==> src/rtl/hazard_scoreboard_unit_pkg.sv <==
// Shared constants for the hazard scoreboard and the EX operand muxes that decode its selects.
package hazard_scoreboard_unit_pkg;

  // Operand source codes: 0 = register file, 1..DEPTH = scoreboard slot, DEPTH+1 = retired-write hold.
  localparam int FWD_SEL_RF = 0;

  function automatic int fwd_sel_hold(input int depth);
    return depth + 1;
  endfunction

endpackage

==> src/rtl/hazard_scoreboard_unit_sb_match_prio.sv <==
// Priority match of one source register against the in-flight slots; the youngest (lowest index) writer wins.
module sb_match_prio
  import hazard_scoreboard_unit_pkg::*;
#(
  parameter int RADDR_W = 5,
  parameter int DEPTH   = 3,
  parameter int IDX_W   = 3
) (
  input  logic [RADDR_W-1:0]       rs,
  input  logic [DEPTH-1:0]         valid,
  input  logic [DEPTH-1:0]         reg_wr,
  input  logic [DEPTH-1:0]         is_load,
  input  logic [DEPTH*RADDR_W-1:0] rd,
  output logic                     hit,
  output logic [IDX_W-1:0]         idx,
  output logic                     hit_load
);

  always_comb begin
    hit      = 1'b0;
    idx      = IDX_W'(FWD_SEL_RF);
    hit_load = 1'b0;
    // Scan oldest to youngest so the youngest match is the last one written.
    for (int k = DEPTH - 1; k >= 0; k--) begin
      if (rs != '0 && valid[k] && reg_wr[k] && rd[k*RADDR_W +: RADDR_W] == rs) begin
        hit      = 1'b1;
        idx      = IDX_W'(k + 1);
        hit_load = is_load[k];
      end
    end
  end

endmodule

==> src/rtl/hazard_scoreboard_unit.sv <==
// Hazard controller: in-flight scoreboard, load-use stall, redirect flush, operand forwarding selects
// and saturating performance counters.
module hazard_scoreboard_unit
  import hazard_scoreboard_unit_pkg::*;
#(
  parameter int RADDR_W    = 5,
  parameter int DEPTH      = 3,
  parameter int LOAD_READY = 3,
  parameter int KILL_DEPTH = 1,
  parameter int CNT_W      = 32
) (
  input  logic                         clk,
  input  logic                         rst,
  input  logic                         id_valid_i,
  input  logic [RADDR_W-1:0]           id_rs1_i,
  input  logic [RADDR_W-1:0]           id_rs2_i,
  input  logic                         id_rs1_used_i,
  input  logic                         id_rs2_used_i,
  input  logic [RADDR_W-1:0]           id_rd_i,
  input  logic                         id_reg_wr_i,
  input  logic                         id_mem_rd_i,
  input  logic                         redirect_i,
  output logic                         pc_wr_en_o,
  output logic                         if_id_wr_en_o,
  output logic                         if_id_flush_o,
  output logic                         id_ex_bubble_o,
  output logic [$clog2(DEPTH+2)-1:0]   fwd_a_sel_o,
  output logic [$clog2(DEPTH+2)-1:0]   fwd_b_sel_o,
  output logic [CNT_W-1:0]             stall_cnt_o,
  output logic [CNT_W-1:0]             flush_cnt_o,
  output logic [CNT_W-1:0]             issue_cnt_o
);

  localparam int SEL_W = $clog2(DEPTH + 2);
  localparam logic [DEPTH-1:0] KILL_BITS = DEPTH'((1 << KILL_DEPTH) - 1);

  // Bit/field 0 is slot 1 (EX), bit/field DEPTH-1 is slot DEPTH (WB).
  logic [DEPTH-1:0]         s_valid;
  logic [DEPTH-1:0]         s_wr;
  logic [DEPTH-1:0]         s_load;
  logic [DEPTH*RADDR_W-1:0] s_rd;
  logic [RADDR_W-1:0]       ex_rs1;
  logic [RADDR_W-1:0]       ex_rs2;
  logic                     hold_valid;
  logic [RADDR_W-1:0]       hold_rd;

  logic                     id1_hit, id2_hit, id1_load, id2_load;
  logic [SEL_W-1:0]         id1_idx, id2_idx;
  logic                     ex1_hit, ex2_hit, ex1_load, ex2_load;
  logic [SEL_W-1:0]         ex1_idx, ex2_idx;
  logic [DEPTH-1:0]         ex_valid;
  logic                     use1, use2, stall, issue;
  logic [DEPTH-1:0]         kill_mask;

  sb_match_prio #(.RADDR_W(RADDR_W), .DEPTH(DEPTH), .IDX_W(SEL_W)) u_id_rs1 (
    .rs(id_rs1_i), .valid(s_valid), .reg_wr(s_wr), .is_load(s_load), .rd(s_rd),
    .hit(id1_hit), .idx(id1_idx), .hit_load(id1_load)
  );

  sb_match_prio #(.RADDR_W(RADDR_W), .DEPTH(DEPTH), .IDX_W(SEL_W)) u_id_rs2 (
    .rs(id_rs2_i), .valid(s_valid), .reg_wr(s_wr), .is_load(s_load), .rd(s_rd),
    .hit(id2_hit), .idx(id2_idx), .hit_load(id2_load)
  );

  // EX operands never forward from their own slot, so slot 1 is hidden from these matchers.
  assign ex_valid = {s_valid[DEPTH-1:1], 1'b0};

  sb_match_prio #(.RADDR_W(RADDR_W), .DEPTH(DEPTH), .IDX_W(SEL_W)) u_ex_rs1 (
    .rs(ex_rs1), .valid(ex_valid), .reg_wr(s_wr), .is_load(s_load), .rd(s_rd),
    .hit(ex1_hit), .idx(ex1_idx), .hit_load(ex1_load)
  );

  sb_match_prio #(.RADDR_W(RADDR_W), .DEPTH(DEPTH), .IDX_W(SEL_W)) u_ex_rs2 (
    .rs(ex_rs2), .valid(ex_valid), .reg_wr(s_wr), .is_load(s_load), .rd(s_rd),
    .hit(ex2_hit), .idx(ex2_idx), .hit_load(ex2_load)
  );

  // A load only stalls its consumer while the result is still too young to be forwarded.
  assign use1  = id_rs1_used_i & id1_hit & id1_load & ((int'(id1_idx) + 1) < LOAD_READY);
  assign use2  = id_rs2_used_i & id2_hit & id2_load & ((int'(id2_idx) + 1) < LOAD_READY);
  assign stall = id_valid_i & ~redirect_i & (use1 | use2);
  assign issue = id_valid_i & ~stall & ~redirect_i;

  assign pc_wr_en_o     = ~stall;
  assign if_id_wr_en_o  = ~stall;
  assign if_id_flush_o  = redirect_i;
  assign id_ex_bubble_o = stall | redirect_i;

  assign kill_mask = redirect_i ? KILL_BITS : '0;

  always_ff @(posedge clk or posedge rst) begin
    if (rst) begin
      s_valid    <= '0;
      s_wr       <= '0;
      s_load     <= '0;
      s_rd       <= '0;
      ex_rs1     <= '0;
      ex_rs2     <= '0;
      hold_valid <= 1'b0;
      hold_rd    <= '0;
    end else begin
      s_valid    <= {s_valid[DEPTH-2:0], issue} & ~kill_mask;
      s_wr       <= {s_wr[DEPTH-2:0], id_reg_wr_i};
      s_load     <= {s_load[DEPTH-2:0], id_mem_rd_i};
      s_rd       <= {s_rd[(DEPTH-1)*RADDR_W-1:0], id_rd_i};
      ex_rs1     <= id_rs1_i;
      ex_rs2     <= id_rs2_i;
      // The register file does not write through, so the retiring write stays visible one more cycle.
      hold_valid <= s_valid[DEPTH-1] & s_wr[DEPTH-1];
      hold_rd    <= s_rd[DEPTH*RADDR_W-1 -: RADDR_W];
    end
  end

  always_comb begin
    fwd_a_sel_o = SEL_W'(FWD_SEL_RF);
    fwd_b_sel_o = SEL_W'(FWD_SEL_RF);
    if (s_valid[0]) begin
      if (ex1_hit) begin
        fwd_a_sel_o = ex1_idx;
      end else if (hold_valid && ex_rs1 != '0 && hold_rd == ex_rs1) begin
        fwd_a_sel_o = SEL_W'(fwd_sel_hold(DEPTH));
      end
      if (ex2_hit) begin
        fwd_b_sel_o = ex2_idx;
      end else if (hold_valid && ex_rs2 != '0 && hold_rd == ex_rs2) begin
        fwd_b_sel_o = SEL_W'(fwd_sel_hold(DEPTH));
      end
    end
  end

  always_ff @(posedge clk or posedge rst) begin
    if (rst) begin
      stall_cnt_o <= '0;
      flush_cnt_o <= '0;
      issue_cnt_o <= '0;
    end else begin
      if (stall && stall_cnt_o != {CNT_W{1'b1}}) stall_cnt_o <= stall_cnt_o + CNT_W'(1);
      if (redirect_i && flush_cnt_o != {CNT_W{1'b1}}) flush_cnt_o <= flush_cnt_o + CNT_W'(1);
      if (issue && issue_cnt_o != {CNT_W{1'b1}}) issue_cnt_o <= issue_cnt_o + CNT_W'(1);
    end
  end

endmodule

==> config.mk <==
export PLATFORM = ihp-sg13g2
export DESIGN_NAME = hazard_scoreboard_unit
export DESIGN_NICKNAME = d
export VERILOG_FILES = /design/src/rtl/hazard_scoreboard_unit_pkg.sv /design/src/rtl/hazard_scoreboard_unit_sb_match_prio.sv /design/src/rtl/hazard_scoreboard_unit.sv
export SDC_FILE = /design/constraint.sdc
export NUM_CORES = 1
export LEC_CHECK = 0
export BUFFER_PORTS_ARGS = -buffer_cell sg13g2_buf_2
export CORE_ASPECT_RATIO = 0.6
export CORE_MARGIN = 20
export CORE_UTILIZATION = 50
export CTS_CLUSTER_DIAMETER = 80
export CTS_CLUSTER_SIZE = 7
export DETAILED_ROUTE_END_ITERATION = 16
export GPL_ROUTABILITY_DRIVEN = 0
export PLACE_DENSITY = 0.74
export SYNTH_ARGS = -nofsm -noshare
export SYNTH_HDL_FRONTEND = slang
export SYNTH_HIERARCHICAL = 1
export SYNTH_SLANG_ARGS = --single-unit
==> constraint.sdc <==
create_clock -name clk -period 4.1 [get_ports clk]
set_clock_uncertainty 0.1 [all_clocks]
set_input_delay 0.205 -clock clk [delete_from_list [all_inputs] [get_ports clk]]
set_output_delay 0.205 -clock clk [all_outputs]
set_load 0.03 [all_outputs]
==> ihp-sg13g2_excerpts/config.mk <==
# Some lines of ihp-sg13g2/config.mk
# The design's config.mk overrides what is set with ?=.
export DONT_USE_CELLS += \
sg13g2_lgcp_1 \
sg13g2_sighold \
sg13g2_slgcp_1 \
sg13g2_dfrbp_2
export IO_PLACER_V ?= Metal2
export IO_PLACER_H ?= Metal3
export CORE_MARGIN ?= 17.5
export PLACE_DENSITY ?= 0.65
export MIN_ROUTING_LAYER    ?= Metal2
export MAX_ROUTING_LAYER    ?= Metal5
==> ihp-sg13g2_excerpts/tech.lef <==
# Some lines of ihp-sg13g2/lef/sg13g2_tech.lef
LAYER Metal2
  TYPE ROUTING ;
  DIRECTION VERTICAL ;
  PITCH 0.48 ;
  WIDTH 0.20 ;
END Metal2
LAYER Metal3
  TYPE ROUTING ;
  DIRECTION HORIZONTAL ;
  PITCH 0.42 ;
  WIDTH 0.20 ;
END Metal3
LAYER Metal4
  TYPE ROUTING ;
  DIRECTION VERTICAL ;
  PITCH 0.48 ;
  WIDTH 0.20 ;
END Metal4
LAYER Metal5
  TYPE ROUTING ;
  DIRECTION HORIZONTAL ;
  PITCH 0.42 ;
  WIDTH 0.20 ;
END Metal5
# Some lines of ihp-sg13g2/lef/sg13g2_stdcell.lef
SITE CoreSite
  CLASS CORE ;
  SIZE 0.48 BY 3.78 ;
END CoreSite
==> ihp-sg13g2_excerpts/setRC.tcl <==
# Some lines of ihp-sg13g2/setRC.tcl
# kohm/um and pF/um, for estimates until the routed wires are extracted.
set_layer_rc -layer Metal2 -resistance 2.53519E-03 -capacitance 1.69121E-04
set_layer_rc -layer Metal3 -resistance 1.54329E-03 -capacitance 1.82832E-04
set_layer_rc -layer Metal4 -resistance 6.31424E-04 -capacitance 1.66454E-04
set_layer_rc -layer Metal5 -resistance 6.84051E-04 -capacitance 8.57431E-05
set_wire_rc -signal -resistance 2.07259E-03 -capacitance 1.73072E-04
set_wire_rc -clock -resistance 2.48603E-03 -capacitance 1.44812E-04
==> ihp-sg13g2_excerpts/cells.lib <==
/* Parts of the Liberty data used for synthesis and timing (excerpt, values as in the source).
   Cells: for some kinds of gate, the type with the most instances after synthesis of run 1. Some
   cells of the worst setup path after layout of run 1 are included. Delay tables are given for some
   arcs of that path. Other cells, attributes and tables are omitted. */
/* ihp-sg13g2/lib/sg13g2_stdcell_typ_1p20V_25C.lib */
library (sg13g2_stdcell_typ_1p20V_25C) {
  delay_model : table_lookup;
  capacitive_load_unit (1,pf);
  leakage_power_unit : "1pW";
  time_unit : "1ns";
  voltage_unit : "1V";
  input_threshold_pct_fall : 50;
  input_threshold_pct_rise : 50;
  nom_temperature : 25;
  nom_voltage : 1.2;
  output_threshold_pct_fall : 50;
  output_threshold_pct_rise : 50;
  slew_lower_threshold_pct_fall : 20;
  slew_lower_threshold_pct_rise : 20;
  slew_upper_threshold_pct_fall : 80;
  slew_upper_threshold_pct_rise : 80;
  operating_conditions (sg13g2_stdcell_typ_1p20V_25C) {
    process : 1;
    temperature : 25;
    voltage : 1.2;
  }
  lu_table_template (TIMING_DELAY_7x7ds1) {
    variable_1 : input_net_transition;
    variable_2 : total_output_net_capacitance;
  }
  cell (sg13g2_buf_1) {
    area : 7.2576;
    pin (X) {
      direction : "output";
      function : "A";
      timing () {
        related_pin : "A";
        timing_sense : positive_unate;
        timing_type : combinational;
        cell_rise (TIMING_DELAY_7x7ds1) {
          index_1 ("0.0186, 0.0966, 0.174, 0.3294, 0.6408, 1.263, 2.5074");
          index_2 ("0.001, 0.0234, 0.039, 0.0648, 0.108, 0.18, 0.3");
          values ( \
            "0.0497009, 0.115315, 0.158891, 0.230819, 0.350969, 0.551218, 0.884669", \
            "0.0829743, 0.149228, 0.192875, 0.26469, 0.385024, 0.585176, 0.91895", \
            "0.103788, 0.170779, 0.214343, 0.286279, 0.406452, 0.606907, 0.940268", \
            "0.132908, 0.202704, 0.246186, 0.317797, 0.437829, 0.63809, 0.971759", \
            "0.172056, 0.249008, 0.292117, 0.363637, 0.483223, 0.683356, 1.01661", \
            "0.224761, 0.315172, 0.358203, 0.429152, 0.5489, 0.747993, 1.08054", \
            "0.295565, 0.406667, 0.45348, 0.525325, 0.64542, 0.845755, 1.1786" \
          );
        }
      }
    }
    pin (A) {
      direction : "input";
      capacitance : 0.00226339;
      rise_capacitance : 0.00229273;
      fall_capacitance : 0.00223405;
    }
  }
  cell (sg13g2_dfrbpq_1) {
    area : 48.9888;
    cell_leakage_power : 510.516;
    pin (Q) {
      direction : "output";
      function : "IQ";
    }
    pin (CLK) {
      direction : "input";
      capacitance : 0.00276968;
      rise_capacitance : 0.00296935;
      fall_capacitance : 0.00253673;
    }
    pin (D) {
      direction : "input";
      capacitance : 0.00141962;
      rise_capacitance : 0.00140953;
      fall_capacitance : 0.00142972;
    }
    pin (RESET_B) {
      direction : "input";
      capacitance : 0.00508666;
      rise_capacitance : 0.00509659;
      fall_capacitance : 0.00507838;
    }
    ff (IQ,IQN) {
      clear : "RESET_B'";
      clocked_on : "CLK";
      next_state : "D";
    }
  }
  cell (sg13g2_nand2_1) {
    area : 7.2576;
    cell_leakage_power : 81.2456;
    pin (Y) {
      direction : "output";
      function : "!(A*B)";
    }
    pin (A) {
      direction : "input";
      capacitance : 0.00288593;
      rise_capacitance : 0.00292764;
      fall_capacitance : 0.00284422;
    }
    pin (B) {
      direction : "input";
      capacitance : 0.00297812;
      rise_capacitance : 0.00309603;
      fall_capacitance : 0.0028602;
    }
  }
  cell (sg13g2_nand3_1) {
    area : 9.072;
    pin (Y) {
      direction : "output";
      function : "!(A*B*C)";
      timing () {
        related_pin : "A";
        timing_sense : negative_unate;
        timing_type : combinational;
        cell_fall (TIMING_DELAY_7x7ds1) {
          index_1 ("0.0186, 0.0966, 0.174, 0.3294, 0.6408, 1.263, 2.5074");
          index_2 ("0.001, 0.0234, 0.039, 0.0648, 0.108, 0.18, 0.3");
          values ( \
            "0.0439296, 0.180243, 0.273306, 0.426913, 0.684112, 1.11264, 1.82685", \
            "0.0694206, 0.217081, 0.310674, 0.464647, 0.722055, 1.15111, 1.86538", \
            "0.0856332, 0.252329, 0.347774, 0.502035, 0.759518, 1.18809, 1.90242", \
            "0.108146, 0.311207, 0.416124, 0.575859, 0.834069, 1.2623, 1.97746", \
            "0.140848, 0.401689, 0.527262, 0.708536, 0.98259, 1.41476, 2.12781", \
            "0.187646, 0.531913, 0.692326, 0.915855, 1.23504, 1.70455, 2.43509", \
            "0.254861, 0.712685, 0.926169, 1.21319, 1.61689, 2.17871, 2.99382" \
          );
        }
      }
    }
    pin (A) {
      direction : "input";
      capacitance : 0.00287977;
      rise_capacitance : 0.00291574;
      fall_capacitance : 0.0028438;
    }
    pin (B) {
      direction : "input";
      capacitance : 0.00300949;
      rise_capacitance : 0.00311491;
      fall_capacitance : 0.00290407;
    }
    pin (C) {
      direction : "input";
      capacitance : 0.00297917;
      rise_capacitance : 0.00310025;
      fall_capacitance : 0.00285809;
    }
  }
  cell (sg13g2_nor2_1) {
    area : 7.2576;
    cell_leakage_power : 82.9235;
    pin (Y) {
      direction : "output";
      function : "!(A+B)";
    }
    pin (A) {
      direction : "input";
      capacitance : 0.00304068;
      rise_capacitance : 0.00301218;
      fall_capacitance : 0.00306918;
    }
    pin (B) {
      direction : "input";
      capacitance : 0.00291906;
      rise_capacitance : 0.00299277;
      fall_capacitance : 0.00284534;
    }
  }
  cell (sg13g2_xnor2_1) {
    area : 14.5152;
    cell_leakage_power : 194.767;
    pin (Y) {
      direction : "output";
      function : "!(A^B)";
    }
    pin (A) {
      direction : "input";
      capacitance : 0.00562179;
      rise_capacitance : 0.00565498;
      fall_capacitance : 0.0055886;
    }
    pin (B) {
      direction : "input";
      capacitance : 0.00508831;
      rise_capacitance : 0.00510961;
      fall_capacitance : 0.00506701;
    }
  }
}
Yosys cells after proc, flatten, opt, wreduce, memory -nomap -nowiden
Index checks and enable logic that the tools add are counted.
{ "word_totals": {"regBits": 136, "word_cells": 124} }
{ "op_classes": {"n_addsub": 5, "n_lt_le_gt_ge": 2, "eq_ne": 15, "muxes": 33, "bitwise": 17, "reduce_logical": 41} }
{ "ops": {"columns": ["cell", "n"], "rows": [
  ["adder 32 x 1 -> 32 bit, second input constant", 3],
  ["inequality test 32 bit, second input constant", 3],
  ["equality test 5 bit", 12],
  ["logical AND 1 bit", 37],
  ["2-to-1 mux 2 bit", 10],
  ["nonzero test 5 bit", 4],
  ["2-to-1 mux 3 bit", 6],
  ["2-to-1 mux 1 bit", 17],
  ["bitwise AND 1 bit", 11],
  ["adder 3 x 1 -> 4 bit, second input constant", 2],
  ["< comparator 4 x 2 -> 1 bit, second input constant", 2],
  ["bitwise AND 3 bit", 1],
  ["NOT 1 -> 3 bit", 1],
  ["NOT 1 bit", 2],
  ["bitwise OR 1 bit", 2]
]} }

Longest topological paths before layout
Gate-level depths: netlist of run 1.
{ "depth": {"word_depth": 16, "mapped_depth": 13} }

Hierarchy
The synthesis of run 1 kept the hierarchy.
{ "by_module_without_submodules": {"columns": ["mod", "n_inst", "cells_each", "area_per_inst_um2", "seq_area_each_um2"], "rows": [
  ["hazard_scoreboard_unit", 1, 519, 10694.0, 6662.5],
  ["sb_match_prio", 4, 36, 446.3, 0.0]
]} }

Worst setup path after synthesis of run 1
Ideal clock, no wire load.
{ "synth_timing": {"kind": "register to register", "start": "register s_rd[0]", "end": "register stall_cnt_o[21]", "arrival_ns": 1.859, "required_time_ns": 3.873, "setup_slack_ns": 2.014, "path_stages_with_launch": 14, "path_buffers": 1, "synth_period_minus_slack_ns": 2.086, "path_cell_list": "dfrbpq_1 > xnor2_1 > nand3_1 > nor3_1 > nand4_1 > mux2_1 > nand3_1 > nor4_1 > or2_1 > buf_2 > inv_1 > nor2_1 > nand4_1 > xnor2_1"} }
{ "synth_via": {"elab_cells_between_ends": 23, "cone_classes": "add/sub (2); order compare (2); eq/ne (2); mux (6); bitwise (8); reduce/logical (3)"} }
{ "synth_rtl": {"columns": ["element", "line", "rtl"], "rows": [
  ["start: declaration", "hazard_scoreboard_unit.sv:41", "logic [DEPTH*RADDR_W-1:0] s_rd;"],
  ["start signal: assignment", "hazard_scoreboard_unit.sv:105", "s_rd <= {s_rd[(DEPTH-1)*RADDR_W-1:0], id_rd_i};"],
  ["equality test 5 bit", "hazard_scoreboard_unit_sb_match_prio.sv:25", "if (rs != '0 && valid[k] && reg_wr[k] && rd[k*RADDR_W +: RADDR_W] == rs) begin"],
  ["logical AND 1 bit", "hazard_scoreboard_unit_sb_match_prio.sv:25", null],
  ["2-to-1 mux 1 bit", "hazard_scoreboard_unit_sb_match_prio.sv:25", null],
  ["via id1_load", "hazard_scoreboard_unit.sv:47", "logic id1_hit, id2_hit, id1_load, id2_load;"],
  ["bitwise AND 1 bit (2 in series)", "hazard_scoreboard_unit.sv:79", "assign use1 = id_rs1_used_i & id1_hit & id1_load & ((int'(id1_idx) + 1) < LOAD_READY);"],
  ["bitwise OR 1 bit", "hazard_scoreboard_unit.sv:81", "assign stall = id_valid_i & ~redirect_i & (use1 | use2);"],
  ["bitwise AND 1 bit", "hazard_scoreboard_unit.sv:81", null],
  ["logical AND 1 bit", "hazard_scoreboard_unit.sv:137", "if (stall && stall_cnt_o != {CNT_W{1'b1}}) stall_cnt_o <= stall_cnt_o + CNT_W'(1);"],
  ["end signal: assignment", "hazard_scoreboard_unit.sv:137", null],
  ["end: declaration", "hazard_scoreboard_unit.sv:29", "output logic [CNT_W-1:0] stall_cnt_o,"]
]} }
The timed path passes the listed nets, and every way through them passes these cells.
A chain may end at the register's enable or synchronous reset.

Worst setup path in the final report of run 1
{ "layout_timing": {"start": "input port id_rs1_i[1]", "end": "output port id_ex_bubble_o"} }
{ "layout_via": {"elab_cells_between_ends": 30, "cone_classes": "add/sub (1); order compare (1); eq/ne (3); mux (9); bitwise (6); reduce/logical (10)"} }
{ "layout_rtl": {"columns": ["element", "line", "rtl"], "rows": [
  ["start: declaration", "hazard_scoreboard_unit.sv:15", "input logic [RADDR_W-1:0] id_rs1_i,"],
  ["nonzero test 5 bit", "hazard_scoreboard_unit_sb_match_prio.sv:25", null],
  ["logical AND 1 bit (3 in series)", "hazard_scoreboard_unit_sb_match_prio.sv:25", null],
  ["2-to-1 mux 1 bit (2 in series)", "hazard_scoreboard_unit_sb_match_prio.sv:25", null],
  ["2-to-1 mux 1 bit (*)", "hazard_scoreboard_unit_sb_match_prio.sv:25", null],
  ["via id1_load", "hazard_scoreboard_unit.sv:47", null],
  ["bitwise AND 1 bit (*) (2 in series)", "hazard_scoreboard_unit.sv:79", null],
  ["bitwise OR 1 bit (*)", "hazard_scoreboard_unit.sv:81", null],
  ["bitwise AND 1 bit (*)", "hazard_scoreboard_unit.sv:81", null],
  ["bitwise OR 1 bit (*)", "hazard_scoreboard_unit.sv:87", "assign id_ex_bubble_o = stall | redirect_i;"],
  ["end: declaration", "hazard_scoreboard_unit.sv:26", "output logic id_ex_bubble_o,"]
]} }
The timed path passes the listed nets; every way through them passes the cells marked *.

The excerpt's cells in the synthesized netlist of run 1
{ "synth_cell_usage": {"columns": ["cell_type", "n", "total_area_um2"], "rows": [
  ["dfrbpq_1", 136, 6662.5],
  ["xnor2_1", 73, 1059.6],
  ["nand2_1", 43, 312.1],
  ["nand3_1", 40, 362.9],
  ["nor2_1", 33, 239.5],
  ["buf_1", 17, 123.4],
  ["types not in the excerpt (28)", 321, 3719.4],
  ["total", 663, 12479.3]
]} }

Worst setup path after layout of run 1, arc by arc
Loads are pin plus wire capacitance. Wire resistance can move a delay away from a plain table lookup.
{ "layout_launch": {"kind": "input to output", "port_arrival_ns": 0.2050} }
{ "layout_path_arcs": {"columns": ["cell_type", "arc", "edges", "input_wire_delay_ns", "input_slew_ns", "fanout", "output_load_pF", "arc_delay_ns", "out_arrival_ns"], "rows": [
  ["dlygate4sd3_1", "A->X", "fall->fall", 0.0000, 0.0001, 1, 0.0065, 0.3678, 0.5729],
  ["buf_2", "A->X", "fall->fall", 0.0001, 0.0465, 5, 0.0299, 0.1129, 0.6859],
  ["xor2_1", "A->X", "fall->fall", 0.0002, 0.0579, 1, 0.0056, 0.1150, 0.8012],
  ["nor4_1", "B->Y", "fall->rise", 0.0000, 0.0741, 2, 0.0163, 0.3117, 1.1129],
  ["and4_2", "C->X", "rise->rise", 0.0004, 0.3206, 1, 0.0062, 0.2644, 1.3777],
  ["mux2_1", "A1->X", "rise->rise", 0.0001, 0.0522, 1, 0.0070, 0.1080, 1.4858],
  ["mux2_1", "A1->X", "rise->rise", 0.0001, 0.0461, 1, 0.0042, 0.0962, 1.5821],
  ["nand3_1", "A->Y", "rise->fall", 0.0000, 0.0366, 2, 0.0082, 0.0942, 1.6763],
  ["nor4_1", "D->Y", "fall->rise", 0.0001, 0.0920, 2, 0.0087, 0.1873, 1.8637],
  ["or2_1", "B->X", "rise->rise", 0.0001, 0.2050, 2, 0.0112, 0.1445, 2.0083],
  ["buf_1", "A->X", "rise->rise", 0.0001, 0.0581, 8, 0.0338, 0.1612, 2.1696],
  ["inv_1", "A->Y", "rise->fall", 0.0003, 0.1431, 5, 0.0208, 0.1273, 2.2972],
  ["nand2b_1", "B->Y", "fall->rise", 0.0004, 0.1016, 1, 0.0046, 0.0666, 2.3642],
  ["buf_2", "A->X", "rise->rise", 0.0000, 0.0485, 1, 0.0356, 0.1232, 2.4874]
]} }
{ "layout_capture": {"arrival_ns": 2.4880, "required_time_ns": 3.7950, "setup_slack_ns": 1.3070} }

==> results of run 1 <==
worst reg2reg max path, delay by kind of cell, from the launching register on:
kind | cells | stage delay [ns]
XOR/XNOR | 2 | 0.26
flip-flops | 1 | 0.26
multiplexers | 2 | 0.21
AND/OR/NAND/NOR | 7 | 1.63
per-layer routing:
metal,vias up,global-route usage [%],wire length (um)
Metal2,2502,21.2,13200
Metal1,2761,-,-
Metal3,118,13.6,11200
Metal4,2,0.145,542
Metal5,-,0,20
power groups by stage:
stage	sequential, W	clock (W)	combinational (W)
floorplan	0.00199	0	0.0000926
global placement	0.00194	0	0.000224
detailed placement	0.00195	0	0.000228
CTS	0.00194	0.00166	0.000240
global route	0.00195	0.00172	0.000258
finish	0.00194	0.00164	0.000238
registers in the layout, indices dropped and copies added, names as in the netlist:
register	count
flush_cnt_o	32
issue_cnt_o	32
stall_cnt_o	32
s_rd	15
ex_rs1	5
ex_rs2	5
hold_rd	5
s_load	3
s_valid	3
s_wr	3
hold_valid	1
placed cells by master, fill, tap and decap left out, types with 9 or more instances in the layout:
cell           count
nand2b_1          15
buf_8             33
nor4_1            17
nand2_1           43
a21oi_1           23
buf_16            16
o21ai_1           12
and3_1            22
and2_1            18
nor3_1            22
nand3_1           40
and4_1             9
mux2_1            14
nand4_1           37
xor2_1            56
dlygate4sd3_1     18
xnor2_1           73
nor2_1            33
dfrbpq_1         136
buf_2            128
buf_1             23
inv_1             31
through the flow:
stage / std cells / power, W / util [%]
6_report: 855 / 0.00382 / 64.4
2_1_floorplan: 654 / 0.00209 / -
4_1_cts: 855 / 0.00384 / 64.4
5_1_grt: 855 / 0.00393 / 64.4
3_5_place_dp: 780 / 0.00218 / 56.7
3_3_place_gp: 780 / 0.00217 / 56.7
worst paths after layout:
kind | end | slack [ns]
min | s_load[2] | 0.13
max reg2reg | stall_cnt_o[13] | 1.50
min reg2reg | s_load[2] | 0.13
max | id_ex_bubble_o | 1.31
min in group asynchronous | s_load[1] | 0.14
max in group asynchronous | stall_cnt_o[7] | 2.85
final cells by class:
| class | count | area, sq um | area share, % |
|---|---|---|---|
| inverters | 23 | 125 | 0.819 |
| clock buffers | 49 | 1500 | 9.84 |
| clock inverters | 8 | 43.5 | 0.285 |
| tie cells | 6 | 43.5 | 0.285 |
| multi-input cells | 464 | 5290 | 34.6 |
| repair buffers | 169 | 1620 | 10.6 |
| flip-flops and latches | 136 | 6660 | 43.6 |
==> results.md, run 1 <==
* CP bufs+invs at 5
* Final net count at 872
* Min-Delay Path Class: flop to flop
* Startpoint types: primary input
* Achievable Freq at 358 MHz
* Pint at 0.00313 W
* FP Rows at 31
* Synth Warn # at 7
* First-pass GRT wire length at 39400 um
* Pwr Density at 250 nW/um^2
* Static Leakage at 644 nW
* Total Die Area at 39300 sq um
* Routed vias/inst at 6.30
* Chip Width at 243 um
* Largest net degree at the start of global routing at 17
* Placement Setup Slack at 1.52 ns
* H-tree depth at 5
* # Taps at 0
* Worst skew pair latency at 0.36 ns
* Core ar. at 23700 sq um
* WS Path Type: primary input to output port
* DRC Markers at 0
* Clk buf depth at 3
* GRT overflow at 0
* Final Cycle Share at 68.1%
* Outcome: complete, but fails checks
* Hold Buf Count CTS at 18
* Post-CTS Setup Inserts at 0
* Via count at 5383
* Cells after synthesis at 653
* Share of layout cells above drive strength 1 at 22.5%
* Synth-to-Final Area Change at 23.9%
* Avg Cell Area, Syn at 18.9 sq um
* Max-fanout violation count at 1
* Drt total wl at 25000 um
* Crit path from: id_rs1_i[1]
* Worst path cell trace: dlygate4sd3_1 -> buf_2 -> xor2_1 -> nor4_1 -> and4_2 -> mux2_1 -> mux2_1 -> nand3_1 -> nor4_1 -> or2_1 -> buf_1 -> inv_1 -> nand2b_1 -> buf_2
* Post-CTS resize count at 0
* Switch share at 18.2%
* Final worst path period need at 2.79 ns
* Clk pwr share at 43.0%
* Slew margin rel. at 81.9%
* # diodes at 0
* Drt initial violations at 340
* CTS root buffer: buf_8
* CP Depth at 14
* Worst Hold Launch: s_load[1]
* Vias in the first global route at 5681
* Slowest stage delay, CP at 0.37 ns
* Clk slew on worst S/H paths at 0.03 ns
* Fillers at 1116
* Req. time, crit path at 3.80 ns
* Final Worst Setup Slack at 1.31 ns
* Peak VDD IR at 4.31 mV
* Setup_tns at 0 ns
* Hold Slack at 0.131 ns
* Routed WL per cell at 29.3 um
* Antenna Nets Post-Route at 0
* Slowest CP cell: dlygate4sd3_1
* Hpwl dp at 18900 um
* Comb pwr share at 6.2%
* Initial Utilization at 52.0%
* Flop pwr share at 50.8%
* GRT Total Usage at 8.53%
* Post-synthesis cell area at 12300 sq um
* R2r worst-path depth at 11
* Arr. time, crit path at 2.49 ns
* Num Clock Sinks at 136
* CTS tree: built
* Slew Limit Fails at 0
* Pre-antenna DRT Iters at 4
* Crit end category: output port
* Num CTS Buffers at 49
* RSZ-0062 raised after global routing: no
* Critical Path Fanout Max at 8
* Die Y-Extent at 162 um
* Psw at 0.000694 W
* Crit-path leading delay family: simple AND/OR/NAND/NOR gates
* Final Cell Area at 15300 sq um
* IO buf count at 128
* IO Pins at 129
* Area after DPL at 13500 sq um
* Setup violators final at 0
* Cell count of the worst hold path at 0
* Final hold vios at 0
* Max cap viols at 0
* Failing checks: max-fanout violations
* Worst slew pin tran at 0.453 ns
* Initial antenna violation count at 0
* Critical R2R Launch: s_rd[10]
(Power assumes the default switching activity.)
==> run 2, diff against run 1 <==
==> constraint.sdc (replaced) <==
create_clock -name clk -period 2.6 [get_ports clk]
set_clock_uncertainty 0.1 [all_clocks]
set_input_delay 0.13 -clock clk [delete_from_list [all_inputs] [get_ports clk]]
set_output_delay 0.13 -clock clk [all_outputs]
set_load 0.03 [all_outputs]
==> results.md, run 2 (synthesis gave the netlist of run 1 again) <==
* Outcome: complete, but fails checks
* Failing checks: max-fanout violations
* Slowest stage delay, CP at 0.36 ns
* Final net count at 876
* Routed vias/inst at 6.23
* Worst path cell trace: dlygate4sd3_1 -> buf_2 -> xor2_1 -> nor4_2 -> and4_2 -> mux2_1 -> mux2_1 -> nand3_1 -> nor4_2 -> or2_2 -> buf_1 -> inv_1 -> nand2b_1 -> buf_2
* Chip Width at 243 um
* Num CTS Buffers at 49
* CTS root buffer: buf_8
* Final Cycle Share at 93.1%
* Hold Slack at 0.0891 ns
* Static Leakage at 643 nW
* GRT Total Usage at 8.61%
* Startpoint types: primary input
* Critical Path Fanout Max at 6
* Share of layout cells above drive strength 1 at 23.3%
* IO buf count at 128
* Synth-to-Final Area Change at 24.4%
* Final hold vios at 0
* Routed WL per cell at 29.4 um
* First-pass GRT wire length at 39600 um
* Final Power at 0.00604 W
* H-tree depth at 5
* DRC Markers at 0
* Drt initial violations at 278
* WS Path Type: primary input to output port
* Achievable Freq at 413 MHz
* Vias in the first global route at 5673
* Max cap viols at 0
* Final worst path period need at 2.42 ns
* Initial antenna violation count at 0
* Worst skew pair latency at 0.36 ns
* Slowest CP cell: dlygate4sd3_1
* Drt total wl at 25300 um
* Die Y-Extent at 162 um
* Pre-antenna DRT Iters at 5
* R2r worst-path depth at 12
* Num Clock Sinks at 136
* # diodes at 0
* Via count at 5348
* CTS tree: built
* Peak VDD IR at 6.39 mV
* Core ar. at 23700 sq um
* Critical R2R Launch: s_rd[6]
* IO Pins at 129
* Clk buf depth at 3
* # Taps at 0
* FP Rows at 31
* Worst slew pin tran at 0.425 ns
* Largest net degree at the start of global routing at 17
* Crit end category: output port
* Largest registers: flush_cnt_o (32), issue_cnt_o (32), stall_cnt_o (32)
* Antenna Nets Post-Route at 0
* Arr. time, crit path at 2.19 ns
* Most frequent cells in the layout: dfrbpq_1 (135), buf_2 (130), xnor2_1 (73), xor2_1 (56), nand2_1 (43)
* Max-fanout violation count at 1
* Req. time, crit path at 2.37 ns
* Total Die Area at 39300 sq um
* GRT overflow at 0
* Setup violators final at 0
* Crit path from: id_rs1_i[1]
* Slew Limit Fails at 0
* Min-Delay Path Class: primary input to asynchronous set/reset pin
* Hpwl dp at 19200 um
* Clk slew on worst S/H paths at 0.03 ns
* Slew margin rel. at 83.0%
* Most common cell after layout, fill and taps aside: dfrbpq_1
* Initial Utilization at 52.0%
* Pwr Density at 393 nW/um^2
==> run 2: final cells by class <==
cell class / instances / area [sq um]
Fill cell: 1099 / 8370
Sequential cell: 136 / 6660
Multi-Input combinational cell: 464 / 5330
Timing Repair Buffer: 173 / 1650
Clock buffer: 49 / 1500
Inverter: 23 / 127
Clock inverter: 8 / 43.5
Tie cell: 6 / 43.5
==> run 2: worst max-delay path: cells and delay by family <==
family / cells / cell delay (ns)
muxes: 2 / 0.19
xor gates and xnor gates: 1 / 0.14
buffers and inverters: 5 / 0.83
and+or+nand+nor: 6 / 0.91
==> run 2: power by group <==
part | internal, W | total, W | switching, W
sequential | 0.00295 | 0.00305 | 0.000109
combinational | 0.000157 | 0.000385 | 0.000228
clock | 0.00183 | 0.00260 | 0.000766
total | 0.00493 | 0.00604 | 0.00110
==> run 2: worst paths after layout <==
kind,end,slack [ns]
worst max-delay path,id_ex_bubble_o,0.18
worst min-delay path,flush_cnt_o[10],0.09
worst max register to register,issue_cnt_o[18],0.27
worst min register to register,s_load[1],0.13
max in group asynchronous,s_rd[14],1.75
min in group clk,s_valid[0],0.10
==> run 2: per-stage QoR <==
stage                     worst slack (ns)  std cells  util (%)  cell area [sq um]  TNS (ns)
final                                0.179        859      64.7              15400         0
after floorplan                      0.538        654         -              12400         0
after detailed placement             0.230        782      56.7              13500         0
after global placement               0.311        782      56.7              13500         0
after global routing              -0.00602        859      64.7              15400  -0.00602
after CTS                           0.0584        857      64.5              15300         0
==> run 2: routing by layer <==
metal / GRT usage (%) / up-vias / wire length, um
Metal5: 0 / - / 0
Metal4: 0 / 0 / 324
Metal3: 13.7 / 94 / 11100
Metal2: 21.6 / 2487 / 13800
Metal1: - / 2767 / -
==> run 2: repair_timing <==
| action | CTS | global route |
|---|---|---|
| gates resized for setup | 0 | 5 |
| hold endpoints to repair | 18 | 0 |
| setup endpoints to repair | 0 | 15 |
| hold buffers | 18 | 0 |
| setup buffers | 0 | 2 |
